### config.mk
export PLATFORM = asap7
export DESIGN_NAME = seq_mult8
export DESIGN_NICKNAME = d
export VERILOG_FILES = /design/src/rtl/mult_pkg.sv /design/src/rtl/add8_stage.sv /design/src/rtl/seq_mult8.sv
export SDC_FILE = /design/constraint.sdc
export NUM_CORES = 1
export LEC_CHECK = 0
export ABC_AREA = 1
export BUFFER_PORTS_ARGS = -buffer_cell BUFx2_ASAP7_75t_R
export CORE_UTILIZATION = 40
export CORNER = BC
export CTS_CLUSTER_DIAMETER = 10
export DETAILED_ROUTE_END_ITERATION = 8
export HOLD_SLACK_MARGIN = 2.0
export PLACE_DENSITY = 0.68
export SYNTH_ARGS = -nofsm -noshare
export SYNTH_HDL_FRONTEND = slang
export SYNTH_SLANG_ARGS = --single-unit
### constraint.sdc
# times in ps, capacitances in fF
create_clock -name clk -period 700 [get_ports clk]
set_clock_uncertainty 5 [all_clocks]
set_input_delay 35 -clock clk [delete_from_list [all_inputs] [get_ports clk]]
set_output_delay 35 -clock clk [all_outputs]
set_load 3 [all_outputs]
### src/rtl/mult_pkg.sv
// mult_pkg: shared FSM states and widths for the sequential multiplier.
package mult_pkg;
  localparam int WIDTH = 8;
  localparam int CNT_W = $clog2(WIDTH);
  localparam int PROD_W = 2*WIDTH;
  typedef enum logic [1:0] {IDLE, RUN, DONE} state_t;
endpackage

### src/rtl/add8_stage.sv
// add8_stage: combinational ripple-carry adder with carry-in tied low.
module add8_stage #(
  parameter int WIDTH = 8
) (
  input  logic [WIDTH-1:0] a_i,
  input  logic [WIDTH-1:0] b_i,
  output logic [WIDTH-1:0] sum_o,
  output logic             co_o
);
  logic [WIDTH:0] c;
  assign c[0] = 1'b0;
  for (genvar i = 0; i < WIDTH; i++) begin : g_bit
    assign sum_o[i] = a_i[i] ^ b_i[i] ^ c[i];
    assign c[i+1]   = (a_i[i] & b_i[i]) | (c[i] & (a_i[i] ^ b_i[i]));
  end
  assign co_o = c[WIDTH];
endmodule

### src/rtl/seq_mult8.sv
// seq_mult8: shift-and-add unsigned multiplier, one partial product per clock.
// Build with MULT_ZERO_SKIP_EN to finish immediately when either operand is zero.
module seq_mult8
  import mult_pkg::*;
#(
  parameter int WIDTH = 8
) (
  input  logic               clk,
  input  logic               rst,
  input  logic               start,
  input  logic [WIDTH-1:0]   A,
  input  logic [WIDTH-1:0]   B,
  output logic               busy,
  output logic               done,
  output logic [2*WIDTH-1:0] P
);
  state_t state_q, state_d;
  logic [WIDTH-1:0] m_q, m_d, acc_q, acc_d, q_q, q_d, addend, sum;
  logic [CNT_W-1:0] cnt_q, cnt_d;
  logic [2*WIDTH-1:0] p_q, p_d;
  logic co, accept, run, last, skip;
`ifdef MULT_ZERO_SKIP_EN
  assign skip = (A == '0) || (B == '0);
`else
  assign skip = 1'b0;
`endif
  assign addend = q_q[0] ? m_q : '0;
  add8_stage #(.WIDTH(WIDTH)) u_add (
    .a_i  (acc_q),
    .b_i  (addend),
    .sum_o(sum),
    .co_o (co)
  );
  always_ff @(posedge clk) begin
    if (rst) begin
      state_q <= IDLE;
      m_q     <= '0;
      acc_q   <= '0;
      q_q     <= '0;
      cnt_q   <= '0;
      p_q     <= '0;
    end else begin
      state_q <= state_d;
      m_q     <= m_d;
      acc_q   <= acc_d;
      q_q     <= q_d;
      cnt_q   <= cnt_d;
      p_q     <= p_d;
    end
  end
  // start is honoured in IDLE and DONE alike, which gives back-to-back operation
  always_comb begin
    run     = state_q == RUN;
    accept  = start && !run;
    last    = run && cnt_q == CNT_W'(WIDTH-1);
    state_d = accept ? (skip ? DONE : RUN) : last ? DONE : run ? RUN : IDLE;
    m_d     = accept ? A : m_q;
    acc_d   = accept ? '0 : run ? {co, sum[WIDTH-1:1]} : acc_q;
    q_d     = accept ? B : run ? {sum[0], q_q[WIDTH-1:1]} : q_q;
    cnt_d   = accept ? '0 : run ? cnt_q + 1'b1 : cnt_q;
    p_d     = (accept && skip) ? '0 : last ? {co, sum, q_q[WIDTH-1:1]} : p_q;
  end
  always_comb begin
    busy = state_q == RUN;
    done = state_q == DONE;
  end
  assign P = p_q;
endmodule

# Word-level counts from Yosys, hierarchy flattened

Cells that the tools add are included.

Register bits after elaboration: 45
Input bits: 19
Output and inout bits: 18
Logic and storage cells: 59

Add/subtract/negate cells: 1
Eq/ne operators: 3
Multiplexer cells: 6
Bitwise gates (word level): 37
Reduce and logical (&&, ||, !) cells: 5

Operators by type and width:

| cell                                                 | count |
|---|---|
| 2-to-1 mux 8 bit                                     | 3 |
| bitwise AND 1 bit                                    | 15 |
| XOR 1 bit                                            | 15 |
| bitwise OR 1 bit                                     | 7 |
| adder 3 x 1 -> 3 bit (second input constant)         | 1 |
| equality test 3 bit (second input constant)          | 1 |
| equality test 2 x 1 -> 1 bit (second input constant) | 1 |
| equality test 2 bit (second input constant)          | 1 |
| logical AND 1 bit                                    | 2 |
| 2-to-1 mux 1 bit                                     | 2 |
| 2-to-1 mux 2 bit                                     | 1 |
| nonzero test 2 bit                                   | 1 |
| OR reduction 2 bit                                   | 1 |
| logical NOT 1 bit                                    | 1 |

# Longest topological paths before layout

Gate-level depths: netlist of the first run.

Word-level depth: 16
Mapped depth: 17
Mapped depth without buffers: 16

# Modules after synthesis

From an unflattened synthesis of the first run, not the netlist that was laid out.

Cells, all modules: 283
Area, all modules: 36.887 µm²

By module, submodules not included:

| module     | times used | cells each | area each (µm²) | sequential area each (µm²) |
|---|---|---|---|---|
| seq_mult8  | 1          | 260        | 34.584          | 13.122 |
| add8_stage | 1          | 23         | 2.304           | 0.000 |

# Worst setup path after synthesis of the first run

No wires, ideal clock.

Path kind: flip-flop to flip-flop
Start point: register q_q[0]
End point: register acc_q[6]
Setup time: 15.1 ps
Data arrival time: 365.1 ps
Data required time: 679.9 ps
Path slack: 314.9 ps
Cell stages (with the launch flop): 18
Buffers on the path: 1
Clock period less this slack: 385.1 ps
Path through: DFFHQNx1 BUFx2 NOR2x1 AND2x2 FAx1 INVx1 FAx1 INVx1 FAx1 INVx1 FAx1 INVx1 FAx1 INVx1 FAx1 FAx1 AND3x1 OA21x2

Cells in the longest elaborated chain, start to end: 15
Elaborated cells between the ends (all ways): 28
Classes of those cells: mux: 1; bitwise: 27

RTL lines:

| item                                                  | line             | RTL |
|---|---|---|
| start: declaration                                    | seq_mult8.sv:18  | `logic [WIDTH-1:0] m_q, m_d, acc_q, acc_d, q_q, q_d, addend, sum;` |
| start signal: assignment                              | seq_mult8.sv:46  | `q_q <= q_d;` |
| 2-to-1 mux 8 bit (*)                                  | seq_mult8.sv:27  | `assign addend = q_q[0] ? m_q : '0;` |
| bitwise AND 1 bit / XOR 1 bit (equally long branches) | add8_stage.sv:14 | `assign c[i+1] = (a_i[i] & b_i[i]) \| (c[i] & (a_i[i] ^ b_i[i]));` |
| bitwise AND 1 bit                                     | add8_stage.sv:14 |  |
| bitwise OR 1 bit                                      | add8_stage.sv:14 |  |
| bitwise AND 1 bit                                     | add8_stage.sv:14 |  |
| bitwise OR 1 bit                                      | add8_stage.sv:14 |  |
| bitwise AND 1 bit                                     | add8_stage.sv:14 |  |
| bitwise OR 1 bit                                      | add8_stage.sv:14 |  |
| bitwise AND 1 bit                                     | add8_stage.sv:14 |  |
| bitwise OR 1 bit                                      | add8_stage.sv:14 |  |
| bitwise AND 1 bit                                     | add8_stage.sv:14 |  |
| bitwise OR 1 bit                                      | add8_stage.sv:14 |  |
| bitwise AND 1 bit                                     | add8_stage.sv:14 |  |
| bitwise OR 1 bit                                      | add8_stage.sv:14 |  |
| XOR 1 bit (*)                                         | add8_stage.sv:13 | `assign sum_o[i] = a_i[i] ^ b_i[i] ^ c[i];` |
| named net sum[7]                                      | seq_mult8.sv:18  |  |
| end signal: assignment                                | seq_mult8.sv:38  | `acc_q <= '0;` |
| end signal: assignment                                | seq_mult8.sv:45  | `acc_q <= acc_d;` |
| end: declaration                                      | seq_mult8.sv:18  |  |

Mark *: on every way through the listed nets, which the timed path passes. The rest lies on a longest branch.
A chain may end at the register's enable or synchronous reset.

# Worst setup path after layout of the first run

Ends and elaborated chain as after synthesis.

==> impl_results.md, run 1 <==
- P&R area growth vs syn: 14.45%
- Critical path's slowest cell: DFFHQNx1
- Avg WL per Cell: ~1.3 um
- Area share of the largest cell type after synthesis: 0.3859
- Ys Warns: 1
- CP dominant cell by count: FAx1
- Initial Util: 0.4157
- # IOs: 37
- DP HPWL: just under 400 um
- PostCTS Resize Cnt: 0
- Number of port buffers: 36
- Antenna-violating nets left: 0
- Synthesized flop and latch total: 45
- Status: finished clean
- Synthesized Nets: just under 300
- RSZ-0062 raised after global routing: no
- Buf/Inv on CP: 5
- CTS Root Cell: BUFx2
- M2 Wirelength: 230 um
- Largest net degree at the start of global routing: 33
- Crit Path Max Fanout: 10
- Placeable Area: around 82 um2
- First-pass GRT wire length: ~860 um
- Asr flop ratio synth: 0
- Syn avg cell area: around 0.13 um2
- Die Area: between 100 and 150 um2
- Iteration-0 DRC Markers: 27
- Highest cell delay on the worst timing path: roughly 71 ps
- Hold crit path type: primary input to register
- Sum Neg Setup Slack: 0 ps
- Final nets: roughly 340
- Final Util: 0.4758
- Tot Pwr: about 0.17 mW
- CTS Buf Count: 5
- Clock buffer depth: 2
- Total of max-cap violations: 0
- Commonest cells in the netlist: INVx1 (49), DFFHQNx1 (45), NOR2x1 (40)
- Via count: just over 2,000
- Fin crit period: approximately 410 ps
- Count of final setup violators: 0
- Vias in the first global route: just under 2,000
- Clk Latency, worst-skew pair: around 40 ps
- Worst IR drop on VDD: approximately 0.86 mV
- Final wirelength: 504 um
- Gr usage total: 0.05343
- Area leader, netlist: DFFHQNx1
- Post-CTS Setup Bufs: 0
- CP cell instances: NOR2x1, AND2x2, FAx1, INVx1, FAx1, INVx1, FAx1, INVx1, FAx1, INVx1, FAx1, INVx1, FAx1, FAx1, AND3x1, OA21x2
- Setup CP Type: register to register
- Synth top area cells: DFFHQNx1 (39%), AOI21x1 (13%), NOR2x1 (10%)
- CP arrival: 437 ps
- Count leader, synth: INVx1
- Critical path capture point type: register
- Worst-margin pin slew: ~150 ps
- Aggregate global routing overflow: 0
- Power Dens Cells: about 4400 nW/um2
- Critical path launch point type: register
- Post-route DRC violation count: 0
- Pre-CTS worst setup slack: 287.1 ps
- Slew HR: 0.5416
- Tcrit/Tclk final: 0.5836
- Worst setup margin: just under 300 ps
- Main flop type after synthesis: DFFHQNx1
- Leakage: approximately 22 nW
- Peak Freq: 2448 MHz
- Row count: 33
- Final hold violations: 0
- Die Width: between 10 and 15 um
- M3 wire len: about 220 um
- Antenna diode count: 0
- Die Ht: between 10 and 15 um
- WL M4: about 36 um
- H-tree level count: 2
- Share of layout cells above drive strength 1: 0.2596
- Clock slew at reported path FFs: around 29 ps
- Critical Path RT: 728 ps
- Max Transition Viols Final: 0
- Placed cells: roughly 360
- Sink Count: 45
- CTS tree: built
- Cell area after synthesis: 34.00 um2
- Mapped Cells: between 200 and 300
- Vias/cell: 5.497
- Fillers: ~470
- Sequential area share after synthesis: 0.3859
- Delay-heaviest family, CP: adder cells
- Gpl congestion: 0.4985
- Layout Cells excl Fill: about 380
- 1st-pass router iterations: 2
- Netlist cell types: 21
[per-layer routing]
layer	GRT usage	vias to the layer above	part of all wire
M2	0.1310	1089	0.46
M7	0	-	0
M5	0.01709	0	0.042
M1	-	896	-
M3	0.09235	69	0.43
M4	0.02292	24	0.071
M6	0	0	0
[worst reg2reg max path, stage by stage, from the launching register on]
cell and delay, ps:
DFFHQNx1 71, NOR2x1 25, AND2x2 24, FAx1 17, INVx1 14, FAx1 19
INVx1 14, FAx1 19, INVx1 14, FAx1 19, INVx1 14, FAx1 19
INVx1 14, FAx1 28, FAx1 49, AND3x1 23, OA21x2 16
[power by group]
group	total (mW)	internal, mW	switching [mW]
Combinational	0.0229	0.00843	0.0144
Clock	0.0453	0.0150	0.0304
Sequential	0.103	0.0997	0.00317
[flip-flops by register name, summed over array words and instances (netlist names)]
| signal | cells |
|---|---|
| acc_q | 8 |
| q_q | 8 |
| P | 16 |
| cnt_q | 3 |
| m_q | 8 |
| state_q | 2 |
[final timing paths]
check	start	slack [ps]	cells past startpoint	to
worst max-delay path	q_q[0]$_SDFFE_PP0P_	291	16	acc_q[6]$_SDFFE_PP0P_
worst min-delay path	B[6]	3	3	q_q[6]$_SDFFE_PP0P_
worst max register to register	q_q[0]$_SDFFE_PP0P_	291	16	acc_q[6]$_SDFFE_PP0P_
worst min register to register	m_q[7]$_SDFFE_PP0P_	33	1	m_q[7]$_SDFFE_PP0P_
[metrics by stage]
step	hold WS, ps	area, um2
6_report	3.282	38.91
5_1_grt	2.172	38.91
4_1_cts	2.000	38.62
3_5_place_dp	32.05	37.63
3_3_place_gp	30.70	37.63
2_1_floorplan	29.00	34.00
[placed cells by master, fill, tap and decap left out]
master and count:
NAND2x1 26, AOI21x1 38, NOR2x2 2, BUFx2 52, NAND3x1 1, NAND2x2 3
AND3x1 3, DFFHQNx1 45, OA21x2 16, OAI21x1 20, INVx2 1, NOR2x1 40
XOR2x2 1, AND3x4 1, AND2x2 1, INVx3 2, BUFx4f 1, FAx1 7
NOR3x1 2, OR2x2 1, INVx1 49
[timing repair]
item / CTS / global route
hold buffers: 6 / 4
endpoints found under the setup margin: 0 / 0
endpoints found under the hold margin: 6 / 4
[logic make-up after synthesis]
| kind of cell | after synthesis | share of synthesized area |
|---|---|---|
| adder cells (fa/ha/maj) | 7 | 0.04202 |
| AND/OR/NAND/NOR | 80 | 0.2243 |
| buffers and inverters | 64 | 0.09605 |
| flip-flops | 45 | 0.3859 |
| AO/OA/AOI/OAI | 74 | 0.2470 |
| XOR/XNOR | 1 | 0.004717 |
[final cells by class]
class	instances	area, um2	share of cell area
multi-input cells	162	17.61	0.4526
flip-flops and latches	45	13.12	0.3372
repair buffers	46	3.353	0.08617
inverters	52	2.347	0.06032
well taps	66	1.925	0.04946
clock buffers	7	0.5540	0.01424
Note: power is estimated with default switching activity, not from simulation.
==> run 2, diff against run 1 <==
- ABC_AREA: 1 -> 0
- PLACE_DENSITY: 0.68 -> 0.71
- clock period: 700 -> 367 ps (I/O delays scaled with it)
==> run 2 against run 1 <==
  * Cell area down 7.6%
  * Die area decreased by 10%
  * Utilization is 2.4 points higher
  * Sequential power grew 95%
  * Wire length is 1.2% higher
  * Area after synthesis fell by 12%
  * Fmax rose by 16%
  * Clock power rose by 100%
  * Sequential cell count unchanged
  * Final cell count is 10% lower
  * Combinational power up 140%
==> impl_results.md, run 2 <==
- M3 wire len: 230 um (+7.0%)
- Synthesized flop and latch total: 45 (unchanged)
- Share of layout cells above drive strength 1: 0.4604 (+0.2008)
- Hold Path Depth: 4 (+1)
- Critical path capture point type: register
- WHS Endpoint: q_q[0]$_SDFFE_PP0P_
- Pre-CTS worst setup slack: 3.936 ps (-283.2 ps)
- R2r setup slk: 16 ps (-276 ps)
- Critical Path RT: 403 ps (-325 ps)
- Highest cell delay on the worst timing path: 46 ps (-25 ps)
- Aggregate global routing overflow: 0 (unchanged)
- Via count: 2,033 (-2.2%)
- Die Ht: 10.63 um (-5.3%)
- WL M4: 41 um (+14%)
- Gpl congestion: 0.5391 (+8.1%)
- Worst IR drop on VDD: 2.143 mV (+150%)
- Final hold violations: 0 (unchanged)
- Worst R2R End: acc_q[6]$_SDFFE_PP0P_
- Synth top area cells: DFFHQNx1 (44%), OA211x2 (16%), NAND2x1 (11%)
- R2r startpoint: q_q[0]$_SDFFE_PP0P_
- CP arrival: 387 ps (-49 ps)
- Die Width: 10.63 um (-5.3%)
- Avg WL per Cell: 1.500 um (+13%)
- CTS Root Cell: BUFx2
- M2 Wirelength: 208 um (-9.6%)
- Power Dens Cells: 9613 nW/um2 (+120%)
- Worst-margin pin slew: 156.4 ps (+9.680 ps)
- Setup CP Type: register to register
- Leakage: 22.51 nW (+0.39%)
- Asr flop ratio synth: 0 (unchanged)
- DP HPWL: 351.5 um (-8.6%)
- H-tree level count: 2 (unchanged)
- Count leader, synth: DFFHQNx1
- Die Area: 112.9 um2 (-10%)
- Sequential area share after synthesis: 0.4410 (+0.05503)
- Antenna-violating nets left: 0 (unchanged)
- Netlist cell types: 23 (+9.5%)
- Row count: 31 (-6.1%)
- First-pass GRT wire length: 853 um (-1.2%)
- CP cell instances: OR3x1, INVx1, FAx1, INVx1, FAx1, INVx1, FAx1, INVx1, FAx1, INVx1, FAx1, INVx1, FAx1, FAx1, OR3x1, OA211x2
- Max reg flops: 16 (unchanged)
- Count of final setup violators: 0 (unchanged)
- Top layer in use: M5
- Syn avg cell area: 0.1378 um2 (+9.8%)
- CTS Buf Count: 5 (unchanged)
- Vias/cell: 5.979 (+8.8%)
- PostCTS Resize Cnt: 0 (unchanged)
- Post-route DRC violation count: 0 (unchanged)
- Number of port buffers: 36 (unchanged)
- Hold crit path type: primary input to register
- Area share of the largest cell type after synthesis: 0.4410 (+0.05503)
- Clock slew at reported path FFs: 30 ps (about the same)
- P&R area growth vs syn: 20.77%
- Cell area after synthesis: 29.76 um2 (-12%)
- Critical path's slowest cell: DFFHQNx1
- Area leader, netlist: DFFHQNx1
- Critical path launch point type: register
- Synthesized Nets: 242 (-19%)
- # IOs: 37 (unchanged)
- Sink Count: 45 (unchanged)
- Mapped Cells: 216 (-20%)
- Ys Warns: 1 (unchanged)
- Clock buffer depth: 2 (unchanged)
- CP dominant cell by count: FAx1
- Antenna diode count: 0 (unchanged)
- Largest net degree at the start of global routing: 28 (-15%)
- Worst setup margin: 15.76 ps (-275.7 ps)
- Crit Path Max Fanout: 2 (-8)
- Clk Latency, worst-skew pair: 41 ps (about the same)
- Placeable Area: 71.86 um2 (-12%)
- Max Transition Viols Final: 0 (unchanged)
- Gr usage total: 0.05965 (+0.006225)
- Hold_sp: B[0]
- Initial Util: 0.4141 (-0.001609)
- Main flop type after synthesis: DFFHQNx1
- Final nets: 303 (-10%)
- Fin crit period: 351.2 ps (-57.30 ps)
- Peak Freq: 2847 MHz (+16%)
- Placed cells: 302 (-16%)
- Most frequent cells in the layout: BUFx2 (67), DFFHQNx1 (45), OA211x2 (40)
- Iteration-0 DRC Markers: 53 (+96%)
- Status: finished clean
- CTS tree: built
- Total of max-cap violations: 0 (unchanged)
- Commonest cells in the netlist: DFFHQNx1 (45), OA211x2 (40), NAND2x1 (39)
- Reg2reg path depth: 16 (unchanged)
- Final wirelength: 510 um (+1.2%)
- Most common cell after layout, fill and taps aside: BUFx2
- Vias in the first global route: 1,906 (-3.4%)
- Slew HR: 0.5114 (-0.03025)
- Tcrit/Tclk final: 0.9570 (+0.3734)
- 1st-pass router iterations: 4 (+2)
- Layout Cells excl Fill: 340 (-10%)
## run 2: final cells by class
class,instances,area (um2)
clock buffer,7,0.5540
clock inverter,1,0.07290
fill,376,35.93
inverter,34,1.531
multi-input combinational,122,13.65
sequential,45,13.12
tap,62,1.808
timing repair buffer,69,5.205
## run 2: timing repair
action                                 4_1_cts  5_1_grt
setup buffers                                0        5
endpoints found under the hold margin       16        0
setup endpoints to repair                    0        2
hold buffers                                25        0
## run 2: worst max path at each step
stage / start / end / slack [ps]
after floorplan: q_q[0]$_SDFFE_PP0P_ / acc_q[6]$_SDFFE_PP0P_ / 0.4
after global placement: q_q[0]$_SDFFE_PP0P_ / acc_q[6]$_SDFFE_PP0P_ / 9
after detailed placement: q_q[0]$_SDFFE_PP0P_ / acc_q[6]$_SDFFE_PP0P_ / 4
after CTS: q_q[0]$_SDFFE_PP0P_ / acc_q[6]$_SDFFE_PP0P_ / 8
after global routing: q_q[0]$_SDFFE_PP0P_ / acc_q[6]$_SDFFE_PP0P_ / -4
final: q_q[0]$_SDFFE_PP0P_ / acc_q[6]$_SDFFE_PP0P_ / 16
## run 2: through the flow
step                TNS, ps    util  power [mW]  area, um2  hold WS, ps
floorplan                 0       -      0.2461      29.77        24.43
detailed placement        0  0.4599      0.2534      33.05        32.59
global route         -4.443  0.5001      0.3552      35.94        2.387
global placement          0  0.4599      0.2532      33.05        32.71
finish                    0  0.5001      0.3455      35.94        3.116
CTS                       0  0.4940      0.3449      35.50        3.018
## run 2: power by group
| part | internal, mW | switching [mW] | total [mW] |
|---|---|---|---|
| Sequential | 0.194 | 0.00720 | 0.201 |
| Clock | 0.0301 | 0.0608 | 0.0909 |
| Combinational | 0.0277 | 0.0261 | 0.0539 |
## run 2: per-layer routing
layer,up-vias,global-route usage
M1,818,-
M2,1077,0.1349
M3,108,0.1083
M4,30,0.02032
M5,0,0.03020
M6,0,0
M7,-,0
## run 2: critical path, delay by kind of cell (launching register included)
family,cells,cell delay (ps)
buffers and inverters,6,76
DFF,1,46
adders and majority gates,7,158
and+or+nand+nor,2,39
AOI/OAI and AO/OA,1,26
## run 2: cells by family (layout without fill, tap and decap cells)
| family | after synthesis | count (layout) | share of synthesized area |
|---|---|---|---|
| flops | 45 | 45 | 0.4410 |
| simple gates | 62 | 62 | 0.1862 |
| compound gates | 52 | 52 | 0.2190 |
| fa+ha+maj | 7 | 7 | 0.04802 |
| buf+inv | 49 | 111 | 0.1004 |
| xor+xnor | 1 | 1 | 0.005390 |
==> run 3, diff against run 2 <==
- CELL_PAD_IN_SITES_DETAIL_PLACEMENT: unset -> 1
- CELL_PAD_IN_SITES_GLOBAL_PLACEMENT: unset -> 2
- CORE_UTILIZATION: 40 -> 34
- HOLD_SLACK_MARGIN: 2.0 -> 15.0
- PLACE_DENSITY: 0.71 -> 0.85
==> run 3 against run 2 <==
  * Clock power shrank 1%
  * Critical path depth is the same
  * Total power grew 2.1%
  * First-iteration DRC count shrank 17%
  * Cell area grew 6.0%
  * Setup slack gained 1.6 ps
  * Via count grew 3.1%
  * Sequential share of layout area shrank 2.1 points
  * Wire length grew 9.4%
  * Highest routed layer unchanged
==> impl_results.md, run 3 (synthesis gave the netlist of run 2 again) <==
- Die Area: 128.9 um2 (+14%)
- Post-route DRC violation count: 0 (unchanged)
- Hold crit path type: primary input to register
- Sink Count: 45 (unchanged)
- RSZ-0062 raised after global routing: no
- Sum Neg Setup Slack: 0 ps (unchanged)
- Count of final setup violators: 0 (unchanged)
- Final hold violations: 0 (unchanged)
- Worst IR drop on VDD: 1.836 mV (-14%)
- Antenna diode count: 0 (unchanged)
- Critical path capture point type: register
- P&R area growth vs syn: 27.98%
- Most common cell after layout, fill and taps aside: BUFx2
- Die Width: 11.36 um (+6.9%)
- CP cell instances: BUFx6f, NOR2x2, FAx1, INVx1, FAx1, INVx1, FAx1, INVx1, FAx1, INVx1, FAx1, INVx1, FAx1, FAx1, OR3x1, OA211x2
- Final Util: 0.4466 (-0.05345)
- CTS Buf Count: 5 (unchanged)
- Leakage: 23.80 nW (+5.7%)
- Final wirelength: 558 um (+9.4%)
- Delay-heaviest family, CP: adder cells
- Worst hold slack: 24.57 ps (+21.45 ps)
- Critical Path RT: 402 ps (about the same)
- Gpl congestion: 0.5095 (-5.5%)
- H-tree level count: 2 (unchanged)
- Power Dens Cells: 9264 nW/um2 (-3.6%)
- Gr usage total: 0.05843 (-0.001221)
- CP dominant cell by count: FAx1
- Tot Pwr: 0.3528 mW (+2.1%)
- Fillers: 569 (+51%)
- Peak Freq: 2860 MHz (+0.46%)
- Setup CP Type: register to register
- Crit Path Max Fanout: 7 (+5)
- Fin crit period: 349.6 ps (-1.604 ps)
- Total of max-cap violations: 0 (unchanged)
- CP arrival: 384 ps (-3 ps)
- First-pass GRT wire length: 951 um (+11%)
- Clk Latency, worst-skew pair: 41 ps (about the same)
- Tcrit/Tclk final: 0.9527 (-0.004370)
- Initial Util: 0.3490 (-0.06507)
- Status: finished clean
- Placed cells: 309 (+2.3%)
- Max reg flops: 16 (unchanged)
- Buf/Inv on CP: 6 (unchanged)
- CTS Root Cell: BUFx2
- DP HPWL: 374.5 um (+6.5%)
- Slew HR: 0.4963 (-0.01508)
- Critical path launch point type: register
- 1st-pass router iterations: 3 (-1)
- Number of port buffers: 36 (unchanged)
- Antenna-violating nets left: 0 (unchanged)
- Max Transition Viols Final: 0 (unchanged)
- Vias in the first global route: 2,178 (+14%)
- Largest net degree at the start of global routing: 28 (unchanged)
- Share of layout cells above drive strength 1: 0.5099 (+0.04944)
- Placeable Area: 85.26 um2 (+19%)
- Row count: 34 (+9.7%)
- Avg WL per Cell: 1.500 um (unchanged)
- Iteration-0 DRC Markers: 44 (-17%)
- Layout Cells excl Fill: 372 (+9.4%)
- Final nets: 329 (+8.6%)
- Clock buffer depth: 2 (unchanged)
- Worst-margin pin slew: 161.2 ps (+4.824 ps)
- Clock slew at reported path FFs: 31 ps (about the same)
- Aggregate global routing overflow: 0 (unchanged)
- # IOs: 37 (unchanged)
- Via count: 2,097 (+3.1%)
- Die Ht: 11.36 um (+6.9%)
- Most frequent cells in the layout: BUFx2 (92), DFFHQNx1 (45), OA211x2 (40)
- Vias/cell: 5.637 (-5.7%)
- Highest cell delay on the worst timing path: 48 ps (+2 ps)
- Critical path's slowest cell: FAx1
- CTS tree: built
## run 3: layout make-up
type	instances	area (um2)	area share
Inverter	34	1.531	0.04020
Clock inverter	1	0.07290	0.001914
Timing Repair Buffer	95	7.115	0.1868
Clock buffer	7	0.5540	0.01455
Sequential cell	45	13.12	0.3446
Tap cell	68	1.983	0.05207
Multi-Input combinational cell	122	13.71	0.3599
## run 3: per-stage QoR
| stage | setup WS [ps] | cell area [um2] |
|---|---|---|
| after floorplan | 0.3828 | 29.77 |
| after global placement | 8.952 | 33.32 |
| after detailed placement | 1.533 | 33.32 |
| after CTS | 4.832 | 37.59 |
| after global routing | 0.5615 | 38.08 |
| final | 17.37 | 38.08 |
## run 3: where the power goes
part | total, mW | internal (mW) | switching [mW] | leakage (nW)
logic | 0.0623 | 0.0338 | 0.0284 | 16.1
clock network | 0.0897 | 0.0301 | 0.0596 | 0.397
registers | 0.201 | 0.194 | 0.00723 | 7.34
total | 0.353 | 0.257 | 0.0953 | 23.8
## run 3: tightest hold or removal path, stage by stage
cell      delay [ps]
BUFx2             10
BUFx2             13
BUFx2             21
AOI211x1           9
BUFx2             13
## run 3: layer usage
layer | vias up | routed length, um | global-route usage
M4 | 32 | 34 | 0.01821
M7 | - | 0 | 0
M1 | 870 | - | -
M3 | 75 | 269 | 0.1152
M5 | 0 | 30 | 0.02583
M2 | 1120 | 224 | 0.1270
M6 | 0 | 0 | 0
## run 3: final timing paths
path / endpoint / cells past startpoint / start / slack [ps]
max: acc_q[6]$_SDFFE_PP0P_ / 16 / q_q[0]$_SDFFE_PP0P_ / 17
min: q_q[3]$_SDFFE_PP0P_ / 5 / rst / 25
max reg2reg: acc_q[6]$_SDFFE_PP0P_ / 16 / q_q[0]$_SDFFE_PP0P_ / 17
min reg2reg: cnt_q[2]$_SDFFE_PP0P_ / 2 / cnt_q[2]$_SDFFE_PP0P_ / 44
## run 3: what timing repair did
item,4_1_cts,5_1_grt
setup endpoints to repair,0,2
resized for setup,0,1
endpoints found under the hold margin,17,0
setup buffers,0,5
hold buffers,50,0
